## config.mk

```make
export PLATFORM = asap7
export DESIGN_NAME = instr_feeder_flat
export DESIGN_NICKNAME = d
export VERILOG_FILES = /design/src/rtl/instr_feeder_if.sv /design/src/rtl/instr_feeder.sv /design/src/flat_wrapper.sv
export SDC_FILE = /design/constraint.sdc
export NUM_CORES = 1
export LEC_CHECK = 0
export BUFFER_PORTS_ARGS = -buffer_cell BUFx3_ASAP7_75t_R
export CAP_MARGIN = 10
export CELL_PAD_IN_SITES_DETAIL_PLACEMENT = 0
export CELL_PAD_IN_SITES_GLOBAL_PLACEMENT = 1
export CORE_MARGIN = 2
export CORE_UTILIZATION = 38
export CORNER = WC
export CTS_CLUSTER_DIAMETER = 5
export DETAILED_ROUTE_END_ITERATION = 8
export HOLD_SLACK_MARGIN = 12.0
export PLACE_DENSITY = 0.78
export SYNTH_ARGS = -nofsm -noshare
export SYNTH_HDL_FRONTEND = slang
export SYNTH_SLANG_ARGS = --single-unit
```

## constraint.sdc

```tcl
# times in ps, capacitances in fF
create_clock -name Clock -period 575 [get_ports Clock]
set_input_delay 115 -clock Clock [delete_from_list [all_inputs] [get_ports Clock]]
set_output_delay 115 -clock Clock [all_outputs]
set_load 0.5 [all_outputs]
```

## src/rtl/instr_feeder_if.sv

```systemverilog
// Purpose: bundles the loader/control inputs, the core handshake (DIN/Run/Done) and status of instr_feeder.
// Latency: none, wiring only.
// Backpressure: none; the core paces the feeder through Done.
// Ports: master = feeder side (drives DIN/Run/status); slave = environment side (drives Start/Load_*/Done).
interface instr_feeder_if #(
  parameter int ADDR_W = 4
);
  logic              Start;
  logic              Load_En;
  logic [ADDR_W-1:0] Load_Addr;
  logic [8:0]        Load_Data;
  logic              Done;
  logic [8:0]        DIN;
  logic              Run;
  logic [ADDR_W-1:0] PC;
  logic              Busy;
  logic              Halted;
  logic              Error;
  logic [7:0]        Retired;

  modport master (
    input  Start, Load_En, Load_Addr, Load_Data, Done,
    output DIN, Run, PC, Busy, Halted, Error, Retired
  );

  modport slave (
    output Start, Load_En, Load_Addr, Load_Data, Done,
    input  DIN, Run, PC, Busy, Halted, Error, Retired
  );
endinterface

```

## src/rtl/instr_feeder.sv

```systemverilog
// Purpose: autonomous fetch stage feeding the 9-bit core from a loadable program memory until HALT or Done timeout.
// Latency: Start at edge N gives Run in cycle N+1; next issue follows the cycle in which Done is seen.
// Backpressure: core stalls the sequencer by withholding Done; TIMEOUT WAIT cycles without Done force an error halt.
// Ports: Clock, Resetn (async active-low); bus.master carries Start/Load_*/Done in and DIN/Run/PC/Busy/Halted/Error/Retired out.
module instr_feeder #(
  parameter int DEPTH   = 16,
  parameter int ADDR_W  = 4,
  parameter int TIMEOUT = 15
) (
  input  logic            Clock,
  input  logic            Resetn,
  instr_feeder_if.master  bus
);
  localparam int CNT_W = $clog2(TIMEOUT + 1);

  typedef enum logic [2:0] {S_IDLE, S_ISSUE, S_IMM, S_WAIT, S_HALT} state_t;

  state_t            state_q, state_d;
  logic [ADDR_W-1:0] pc_q, pc_d;
  logic [7:0]        retired_q, retired_d;
  logic              error_q, error_d;
  logic [CNT_W-1:0]  cnt_q, cnt_d;
  logic              run;
  logic [8:0]        din;

  logic [8:0]        mem [DEPTH];
  logic [8:0]        word;
  logic [2:0]        opcode;
  logic              ctrl_open;

  assign word      = mem[pc_q];
  assign opcode    = word[8:6];
  assign ctrl_open = (state_q == S_IDLE) || (state_q == S_HALT);

  // Program memory is deliberately outside the reset domain so a reset keeps the loaded program.
  always_ff @(posedge Clock) begin
    if (ctrl_open && bus.Load_En) begin
      mem[bus.Load_Addr] <= bus.Load_Data;
    end
  end

  always_ff @(posedge Clock or negedge Resetn) begin
    if (!Resetn) begin
      state_q   <= S_IDLE;
      pc_q      <= '0;
      retired_q <= '0;
      error_q   <= 1'b0;
      cnt_q     <= '0;
    end else begin
      state_q   <= state_d;
      pc_q      <= pc_d;
      retired_q <= retired_d;
      error_q   <= error_d;
      cnt_q     <= cnt_d;
    end
  end

  always_comb begin
    state_d   = state_q;
    pc_d      = pc_q;
    retired_d = retired_q;
    error_d   = error_q;
    cnt_d     = cnt_q;
    run       = 1'b0;
    din       = '0;
    case (state_q)
      S_IDLE, S_HALT: begin
        if (bus.Start) begin
          pc_d      = '0;
          retired_d = '0;
          error_d   = 1'b0;
          cnt_d     = '0;
          state_d   = S_ISSUE;
        end
      end
      S_ISSUE: begin
        // HALT words are consumed here and never reach the core.
        if (opcode == 3'd7) begin
          state_d = S_HALT;
        end else begin
          run     = 1'b1;
          din     = word;
          pc_d    = pc_q + 1'b1;
          state_d = (opcode == 3'd1) ? S_IMM : S_WAIT;
        end
      end
      S_IMM: begin
        // Immediate word follows the mvi opcode; the core may finish in this same cycle.
        din  = word;
        pc_d = pc_q + 1'b1;
        if (bus.Done) begin
          retired_d = retired_q + 8'd1;
          state_d   = S_ISSUE;
        end else begin
          state_d = S_WAIT;
        end
      end
      S_WAIT: begin
        if (bus.Done) begin
          retired_d = retired_q + 8'd1;
          cnt_d     = '0;
          state_d   = S_ISSUE;
        end else if (cnt_q == CNT_W'(TIMEOUT - 1)) begin
          // This is the TIMEOUT-th WAIT cycle without Done.
          error_d = 1'b1;
          cnt_d   = '0;
          state_d = S_HALT;
        end else begin
          cnt_d = cnt_q + 1'b1;
        end
      end
      default: state_d = S_IDLE;
    endcase
  end

  assign bus.Run     = run;
  assign bus.DIN     = din;
  assign bus.PC      = pc_q;
  assign bus.Busy    = (state_q == S_ISSUE) || (state_q == S_IMM) || (state_q == S_WAIT);
  assign bus.Halted  = (state_q == S_HALT);
  assign bus.Error   = error_q;
  assign bus.Retired = retired_q;
endmodule

```

## src/flat_wrapper.sv

```systemverilog
// flat-port wrapper written by rule: the top's interface ports become plain ports
module instr_feeder_flat 
#(
  parameter int DEPTH   = 16,
  parameter int ADDR_W  = 4,
  parameter int TIMEOUT = 15
)
  (Clock, Resetn, bus_Start, bus_Load_En, bus_Load_Addr, bus_Load_Data, bus_Done, bus_DIN, bus_Run, bus_PC, bus_Busy, bus_Halted, bus_Error, bus_Retired);
  instr_feeder_if #(.ADDR_W(ADDR_W)) bus_i ();
  input  logic Clock;
  input  logic Resetn;
  input wire logic [$bits(bus_i.Start)-1:0] bus_Start;
  input wire logic [$bits(bus_i.Load_En)-1:0] bus_Load_En;
  input wire logic [$bits(bus_i.Load_Addr)-1:0] bus_Load_Addr;
  input wire logic [$bits(bus_i.Load_Data)-1:0] bus_Load_Data;
  input wire logic [$bits(bus_i.Done)-1:0] bus_Done;
  output wire logic [$bits(bus_i.DIN)-1:0] bus_DIN;
  output wire logic [$bits(bus_i.Run)-1:0] bus_Run;
  output wire logic [$bits(bus_i.PC)-1:0] bus_PC;
  output wire logic [$bits(bus_i.Busy)-1:0] bus_Busy;
  output wire logic [$bits(bus_i.Halted)-1:0] bus_Halted;
  output wire logic [$bits(bus_i.Error)-1:0] bus_Error;
  output wire logic [$bits(bus_i.Retired)-1:0] bus_Retired;
  assign bus_i.Start = bus_Start;
  assign bus_i.Load_En = bus_Load_En;
  assign bus_i.Load_Addr = bus_Load_Addr;
  assign bus_i.Load_Data = bus_Load_Data;
  assign bus_i.Done = bus_Done;
  assign bus_DIN = bus_i.DIN;
  assign bus_Run = bus_i.Run;
  assign bus_PC = bus_i.PC;
  assign bus_Busy = bus_i.Busy;
  assign bus_Halted = bus_i.Halted;
  assign bus_Error = bus_i.Error;
  assign bus_Retired = bus_i.Retired;
  instr_feeder #(.DEPTH(DEPTH), .ADDR_W(ADDR_W), .TIMEOUT(TIMEOUT)) u_core (.Clock(Clock), .Resetn(Resetn), .bus(bus_i));
endmodule
```

==> Word level (Yosys, flattened, before mapping) <==
Memories as Yosys holds them, arrays and structs flattened.
Cells that the tools add are included.
{ "word_totals": {"regBits": 20, "word_cells": 63, "memories": 1, "ram_bits": 144, "out_inout_bits": 25, "input_bits": 18} }
{ "memory_table": {"columns": ["memory", "depth", "width", "read_ports", "rd_clocked_by_memory_dff", "wr", "line", "rtl"], "rows": [
  ["u_core.mem", 16, 9, 1, 0, 1, "instr_feeder.sv:26", "logic [8:0] mem [DEPTH];"]
]} }
{ "classes": {"muxes": 26, "n_reduce_logical": 15, "add_sub_neg": 3, "eq_ne": 13} }
{ "ops": {"columns": ["operator", "count"], "rows": [
  ["$pmux 9 s2", 1],
  ["$mux 4", 4],
  ["$mux 8", 2],
  ["$pmux 8 s2", 1],
  ["$mux 3", 4],
  ["$pmux 3 s4", 1],
  ["$pmux 4 s3", 1],
  ["$mux 9", 1],
  ["$add 4x1->4 const B", 2],
  ["$add 8x1->8 const B", 1],
  ["$mux 1", 8],
  ["$pmux 4 s2", 1],
  ["$eq 3x1->1 const B", 2],
  ["$eq 3x2->1 const B", 2],
  ["$eq 3x3->1 const B", 2],
  ["$ne 2x2->1 const B", 3],
  ["$reduce_and 3->1", 2],
  ["$eq 4x4->1 const B", 1],
  ["$ne 2x1->1 const B", 2],
  ["$reduce_and 2->1", 2],
  ["$reduce_and 4->1", 1],
  ["$reduce_bool 2->1", 2],
  ["$reduce_or 2->1", 2],
  ["$logic_not 3->1", 1],
  ["other kinds (6)", 8]
]} }

==> Longest topological paths before layout <==
Gate-level depths: netlist (run 1).
{ "logic_depth": {"depth_word": 5, "mapped_depth": 10, "depth_no_buf": 7} }

==> Least setup slack after synthesis (run 1) <==
No wires, ideal clock.
{ "synth_path": {"kind": "reg2out", "startpoint": "reg u_core.pc_q[0] (netlist: u_core.bus.PC[0])", "endpoint": "out bus_DIN[0]", "stages_incl_launch_ff": 10, "required_ps": 460.0, "t_arrival_ps": 457.5, "setup_slack_ps": 2.5, "n_path_buf": 3, "path_cell_list": "DFFASRHQNx1 BUFx12f BUFx12f OA211x2 OR3x1 AND3x2 OA222x2 BUFx6f AOI21x1 OA21x2"} }
{ "synth_between": {"elab_chain_len": 4} }
{ "synth_rtl": {"columns": ["element", "line", "rtl"], "rows": [
  ["start: declaration", "instr_feeder.sv:19", "logic [ADDR_W-1:0] pc_q, pc_d;"],
  ["start signal: assignment", "instr_feeder.sv:51", "pc_q <= pc_d;"],
  ["$mem_v2 16x9 *", null, null],
  ["$eq 3x3->1", "instr_feeder.sv:78", "if (opcode == 3'd7) begin"],
  ["$mux 9", "instr_feeder.sv:78", null],
  ["$pmux 9 s2 *", "instr_feeder.sv:66", "case (state_q)"],
  ["end: declaration", "flat_wrapper.sv:17", "output wire logic [$bits(bus_i.DIN)-1:0] bus_DIN;"]
]} }
Every way passes the cells marked *; elsewhere a longest branch is shown, timed or not.

==> Worst setup path after layout (run 1) <==
{ "layout_path": {"startpoint": "reg u_core.pc_q[1] (netlist: u_core.bus.PC[1])", "endpoint": "out bus_DIN[3]"} }
The elaborated chain is that of the path after synthesis.

==> results of run 1 <==
-- flip-flops by register name (all words and copies together), names as in the netlist --
signal and count:
u_core.mem 144, u_core.bus.Error 1, u_core.cnt_q 4, u_core.bus.PC 4, u_core.state_q 3, u_core.bus.Retired 8
-- worst paths after layout --
kind,startpoint,end,slack (ps),cells after the start
setup / recovery,u_core.bus.PC[1],bus_DIN[3],-147,9
hold / removal,Resetn,u_core.bus.Retired[7],37,3
setup reg to reg,u_core.bus.PC[0],u_core.bus.PC[1],26,11
hold reg to reg,u_core.cnt_q[3],u_core.cnt_q[3],84,1
max in group asynchronous,Resetn,u_core.bus.PC[0],493,3
min in group Clock,bus_Done,u_core.bus.Error,42,3
-- power by group through the flow --
stage | combinational (W) | sequential [W] | clock (W)
2_1_floorplan | 0.000566 | 0.000584 | 0
3_3_place_gp | 0.000657 | 0.000597 | 0
3_5_place_dp | 0.000660 | 0.000597 | 0
4_1_cts | 0.000674 | 0.000587 | 0.000266
5_1_grt | 0.000722 | 0.000595 | 0.000274
6_report | 0.000686 | 0.000586 | 0.000264
-- worst max-delay path: stages, from the launching register on --
cell and delay (ps):
DFFASRHQNx1 108, BUFx6f 49, NAND2x1 15, OA211x2 53, OR3x1 46, AND3x2 31
OA222x2 58, AOI21x1 46, OA21x2 45, BUFx3 25
-- cell families after synthesis --
| logic type | Yosys count | synth area share, % |
|---|---|---|
| other | 1 | 0.0372 |
| buffers and inverters | 155 | 8.42 |
| DFF | 164 | 42.2 |
| xor gates and xnor gates | 2 | 0.273 |
| AOI/OAI and AO/OA | 285 | 24.8 |
| and+or+nand+nor | 323 | 24.2 |
-- metal layers --
metal / vias to the layer above / share of wire (%)
M3: 356 / 45
M2: 4585 / 45
M7: - / 0
M1: 3203 / -
M6: 0 / 0
M4: 25 / 9.3
M5: 0 / 1.3
-- cell type report --
cell class,instances,area share (%)
multi-input combinational,610,43.9
sequential,164,37.5
timing repair buffer,99,6.82
clock buffer,22,3.68
inverter,83,2.88
tap,128,2.83
clock inverter,10,1.62
tie,20,0.663
timing repair inverter,1,0.0773
-- layout by cell type, fill, tap and decap left out, types with 6 or more instances in the layout --
| master | n |
|---|---|
| AND2x2 | 31 |
| AND3x1 | 31 |
| AO21x1 | 117 |
| AOI21x1 | 7 |
| AOI22x1 | 8 |
| BUFx10 | 19 |
| BUFx2 | 34 |
| BUFx3 | 54 |
| BUFx6f | 8 |
| DFFASRHQNx1 | 20 |
| DFFHQNx1 | 144 |
| INVx1 | 81 |
| NAND2x1 | 125 |
| NOR2x1 | 85 |
| OA211x2 | 54 |
| OA21x2 | 84 |
| OR2x2 | 6 |
| OR3x1 | 36 |
| TIEHIx1 | 20 |
-- through the flow --
| step | util, % | setup TNS, ps | total power, W | cell area [um2] | std cells |
|---|---|---|---|---|---|
| finish | 43.7 | -1442 | 0.00154 | 132 | 1137 |
| global route | 43.7 | -1650 | 0.00159 | 132 | 1137 |
| CTS | 43.4 | -1425 | 0.00153 | 131 | 1130 |
| detailed placement | 40.9 | -181 | 0.00126 | 124 | 1093 |
| global placement | 40.9 | -107 | 0.00125 | 124 | 1093 |
| floorplan | - | 0 | 0.00115 | 118 | 949 |
-- what timing repair did --
item | 4_1_cts | 5_1_grt
endpoints found under the hold margin | 20 | 3
gates cloned | 1 | 1
gates resized for setup | 8 | 6
pin swaps | 4 | 7
endpoints found under the setup margin | 10 | 10
setup buffers | 3 | 5
hold buffers | 1 | 1
==> metrics, run 1 <==
Slew Limit Headroom between 15 and 20%; TritonCTS Buffers 17; # fillers about 1,500; footprint of the multi-input gates ~58 um2; layout net count ~1,000; Pwr Density ~12,000 nW/um2; hpwl dp around 1800 um; Die Span X roughly 22 um; M3 GRT Util roughly an eighth; Worst Tran Pin Value ~260 ps; Sink Count 164; antenna-violating nets left 0; Synth top area share 35.8%; switching power a little under 0.0005 W; number of global-route vias before repair 7,043; worst setup margin -147 ps; Leak Pwr about 1500 nW; top cells by area, synth DFFHQNx1 36%, NAND2x1 9.3%, AO21x1 8.7%, OA21x2 7.3%, DFFASRHQNx1 6.5%; Pre-Repair DR Iteration Count 4; failing checks setup timing; worst slack at placement -20.0 ps; register area 49.6 um2; share of cells above drive strength 1 between 30% and 40%; VDD IR max roughly 3.6 mV; CTS clock-pin slew for the worst setup and hold paths 28 ps; RePlAce Congestion roughly 0.58; IO Pins 43; combinational share of power about 45%; grt ovf 0; Worst Skew ~8 ps; Final Cycle Share 126%; DRC viols 0; Synth async-reset ratio 12.2%; GR Util M4 under 10%; Switching Share between 30% and 40%; synth warn 1; IO buf count 42; vias per inst 7.18; syn_area_per_cell around 0.13 um2; Int Pwr between 0.001 and 0.0015 W; core area just over 300 um2; gr usage total under 10%; M4 wire len between 200 and 250 um; RSZ-0062 raised after global routing yes; hold slack roughly 37 ps; GRT busiest layer M2; Hold Vio Cnt, Final 0; Post-synth top flop DFFHQNx1; Max Fclk between 1 and 1.5 GHz; H-tree depth 4; top-count cell post-synth DFFHQNx1; ANT cells 0; global-route wire length before repair 3830 um; root buffer cell BUFx4; most frequent cells after synthesis 144 x DFFHQNx1, 125 x NAND2x1, 117 x AO21x1; Mapped Area 117 um2; Yosys reg bits 164; routed vias 8,169; Die Span Y about 22 um; Die ar. around 470 um2; minimum clock period after layout a little over 700 ps; Critical Path Source Type register; final wirelength between 2000 and 3000 um; synth unique cells 38; Worst EP arrival around 610 ps; final setup vio count 10; number of max-cap violations 0; Clock Power Share ~17%; critical path capture point type output port; wl on M2 ~1100 um; Flop pwr share approximately two fifths; Synth Instances 930; fin. max-slew vios 0; post-synthesis sequential area ratio 42.2%; hold crit path type input port to async pin; cell accounting for the most synthesized area DFFHQNx1; WL/cell approximately 2.2 um; run status finished, violations left; clock buffer depth 2; largest net degree at the start of global routing 48; Critical Path RT between 400 and 500 ps; initial core utilization approximately 39%; crit path max fanout 13; DR iter-0 viols about 220; area grow syn2layout 12.4%; floorplan row count between 60 and 70; clock latency on the worst-skew pair between 100 and 150 ps; CTS tree done; grt M2 use 16.5%; M3 Wirelength around 1100 um; Setup CP Type register to output port
(Power assumes the default switching activity.)
==> run 2: changes to the inputs <==
--- a/config.mk
+++ b/config.mk
@@ -5,8 +5,7 @@
 export SDC_FILE = /design/constraint.sdc
 export NUM_CORES = 1
 export LEC_CHECK = 0
-export BUFFER_PORTS_ARGS = -buffer_cell BUFx3_ASAP7_75t_R
-export CAP_MARGIN = 10
+export BUFFER_PORTS_ARGS = -buffer_cell BUFx4_ASAP7_75t_R
 export CELL_PAD_IN_SITES_DETAIL_PLACEMENT = 0
 export CELL_PAD_IN_SITES_GLOBAL_PLACEMENT = 1
 export CORE_MARGIN = 2
==> run 2 against run 1 <==
  * The run still ends with setup timing unresolved
  * Register-to-register slack got worse by 30 ps
  * Sequential cell count did not move
  * Final cell count fell by 0.18%
  * Count of clock-buffer cells in the layout fell by 2
  * Fmax fell by 3.0%
  * Sequential share of layout area fell by 0.47 points
  * Worst hold slack got worse by 18 ps
  * Combinational power rose by 2%
  * Non-clock buffer count fell by 1
  * Highest routed layer unchanged
  * Setup slack got worse by 23 ps
  * Cell area rose by 1.3%
  * Critical path depth fell by 1
==> metrics, run 2 (synthesis results as in run 1) <==
IO Pins 43; Sink Count ~160; routed vias between 8,000 and 9,000; final setup vio count 13; final wirelength 2530 um; root buffer cell BUFx4; DR iter-0 viols between 200 and 250; ANT cells 0; Worst EP arrival 629 ps; hold slack 18.8 ps; Setup CP Type register to output port; Final Util 44.2%; CTS clock-pin slew for the worst setup and hold paths 29 ps; Critical Path Source Type register; run status finished, violations left; footprint of the multi-input gates a little under 60 um2; RSZ-0062 raised after global routing yes; commonest non-fill, non-tap cells in the layout 144 x DFFHQNx1, 125 x NAND2x1, 117 x AO21x1; H-tree depth 4; RR Endpoint u_core.bus.PC[3]; reg2reg start u_core.bus.PC[0]; Max Fclk 1.34 GHz; RePlAce Congestion ~0.57; largest net degree at the start of global routing 52; number of max-cap violations 0; clock buffer depth 2; gr usage total between 6 and 7%; IO buf count 42; hpwl dp 1760 um; hold crit path type input port to async pin; most flop-heavy register u_core.mem; fin. max-slew vios 0; Leak Pwr 1560 nW; Critical Path RT about 460 ps; Hold Vio Cnt, Final 0; failing checks setup timing; Pwr Density 11,700 nW/um2; Reg2Reg Depth 9; # fillers ~1,500; worst setup margin -169 ps; Die Span X between 20 and 25 um; WL/cell between 2 and 2.5 um; most common cell after layout, fill and taps aside DFFHQNx1; global-route wire length before repair ~3900 um; CTS tree done; Slew Limit Headroom between 40% and 50%; minimum clock period after layout 744 ps; register area a little under 50 um2; Worst Tran Pin Value roughly 170 ps; antenna-violating nets left 0; layout net count ~1,000; floorplan row count 64; DRC viols 0; initial core utilization 38.8%; vias per inst around 7; VDD IR max 3.48 mV; critical path capture point type output port; clock latency on the worst-skew pair ~130 ps; share of cells above drive strength 1 about a third; TritonCTS Buffers 17; Die ar. about 470 um2; internal reg-to-reg setup slack -5 ps; crit path max fanout 23; max reg flops roughly 140; area grow syn2layout 13.9%; Die Span Y ~22 um; number of global-route vias before repair roughly 7,100; core area 302 um2; Final Cycle Share 129%; Pre-Repair DR Iteration Count 4; Worst Skew roughly 9.2 ps; grt ovf 0
-- run 2: timing repair --
item / in CTS / in global routing
gates resized for setup: 26 / 2
gates cloned: 1 / 0
pin swaps: 9 / 4
endpoints found under the setup margin: 10 / 13
hold buffers: 1 / 0
hold endpoints to repair: 20 / 0
setup buffers: 5 / 1
-- run 2: worst max path at each step --
stage,start,to,cells after the start
floorplan,u_core.bus.PC[0],bus_DIN[0],9
global placement,u_core.bus.PC[0],bus_DIN[4],8
detailed placement,u_core.bus.PC[0],bus_DIN[5],8
CTS,u_core.bus.PC[0],bus_DIN[5],10
global route,u_core.bus.PC[0],bus_DIN[2],8
finish,u_core.bus.PC[0],bus_DIN[3],8
-- run 2: routing by layer --
layer / GRT usage [%] / wire length, um / up-vias
M1: - / - / 3199
M3: 12.2 / 1140 / 333
M7: 0 / 0 / -
M6: 0 / 0 / 0
M4: 2.06 / 210 / 23
M5: 1.03 / 29 / 0
M2: 16.7 / 1140 / 4512
-- run 2: layout make-up --
class	count	share of cell area, %
Multi-Input combinational cell	610	43.6
Clock buffer	20	3.50
Clock inverter	12	2.08
Sequential cell	164	37.1
Inverter	83	2.78
Tie cell	20	0.654
Timing Repair Buffer	98	7.48
Tap cell	128	2.79
-- run 2: where the power goes --
group / switching, W / internal (W)
combinational: 0.000292 / 0.000410
sequential: 0.0000947 / 0.000492
clock: 0.000120 / 0.000150
-- run 2: stage by stage --
step,setup WS (ps),area (um2),instances,power (W),setup TNS (ps)
after floorplan,2.47,118,949,0.00115,0
after global placement,-39.5,125,1095,0.00126,-345
after detailed placement,-45.2,125,1095,0.00126,-405
after CTS,-169,134,1134,0.00156,-1659
after global routing,-189,134,1135,0.00161,-1907
final,-169,134,1135,0.00156,-1681
-- run 2: critical path: stages, from the launching register on --
cell and delay (ps):
DFFASRHQNx1 107, BUFx5 68, OA211x2 68, OR3x1 45, AND3x2 31, OA222x2 59
AOI21x1 49, OA21x2 48, BUFx6f 23
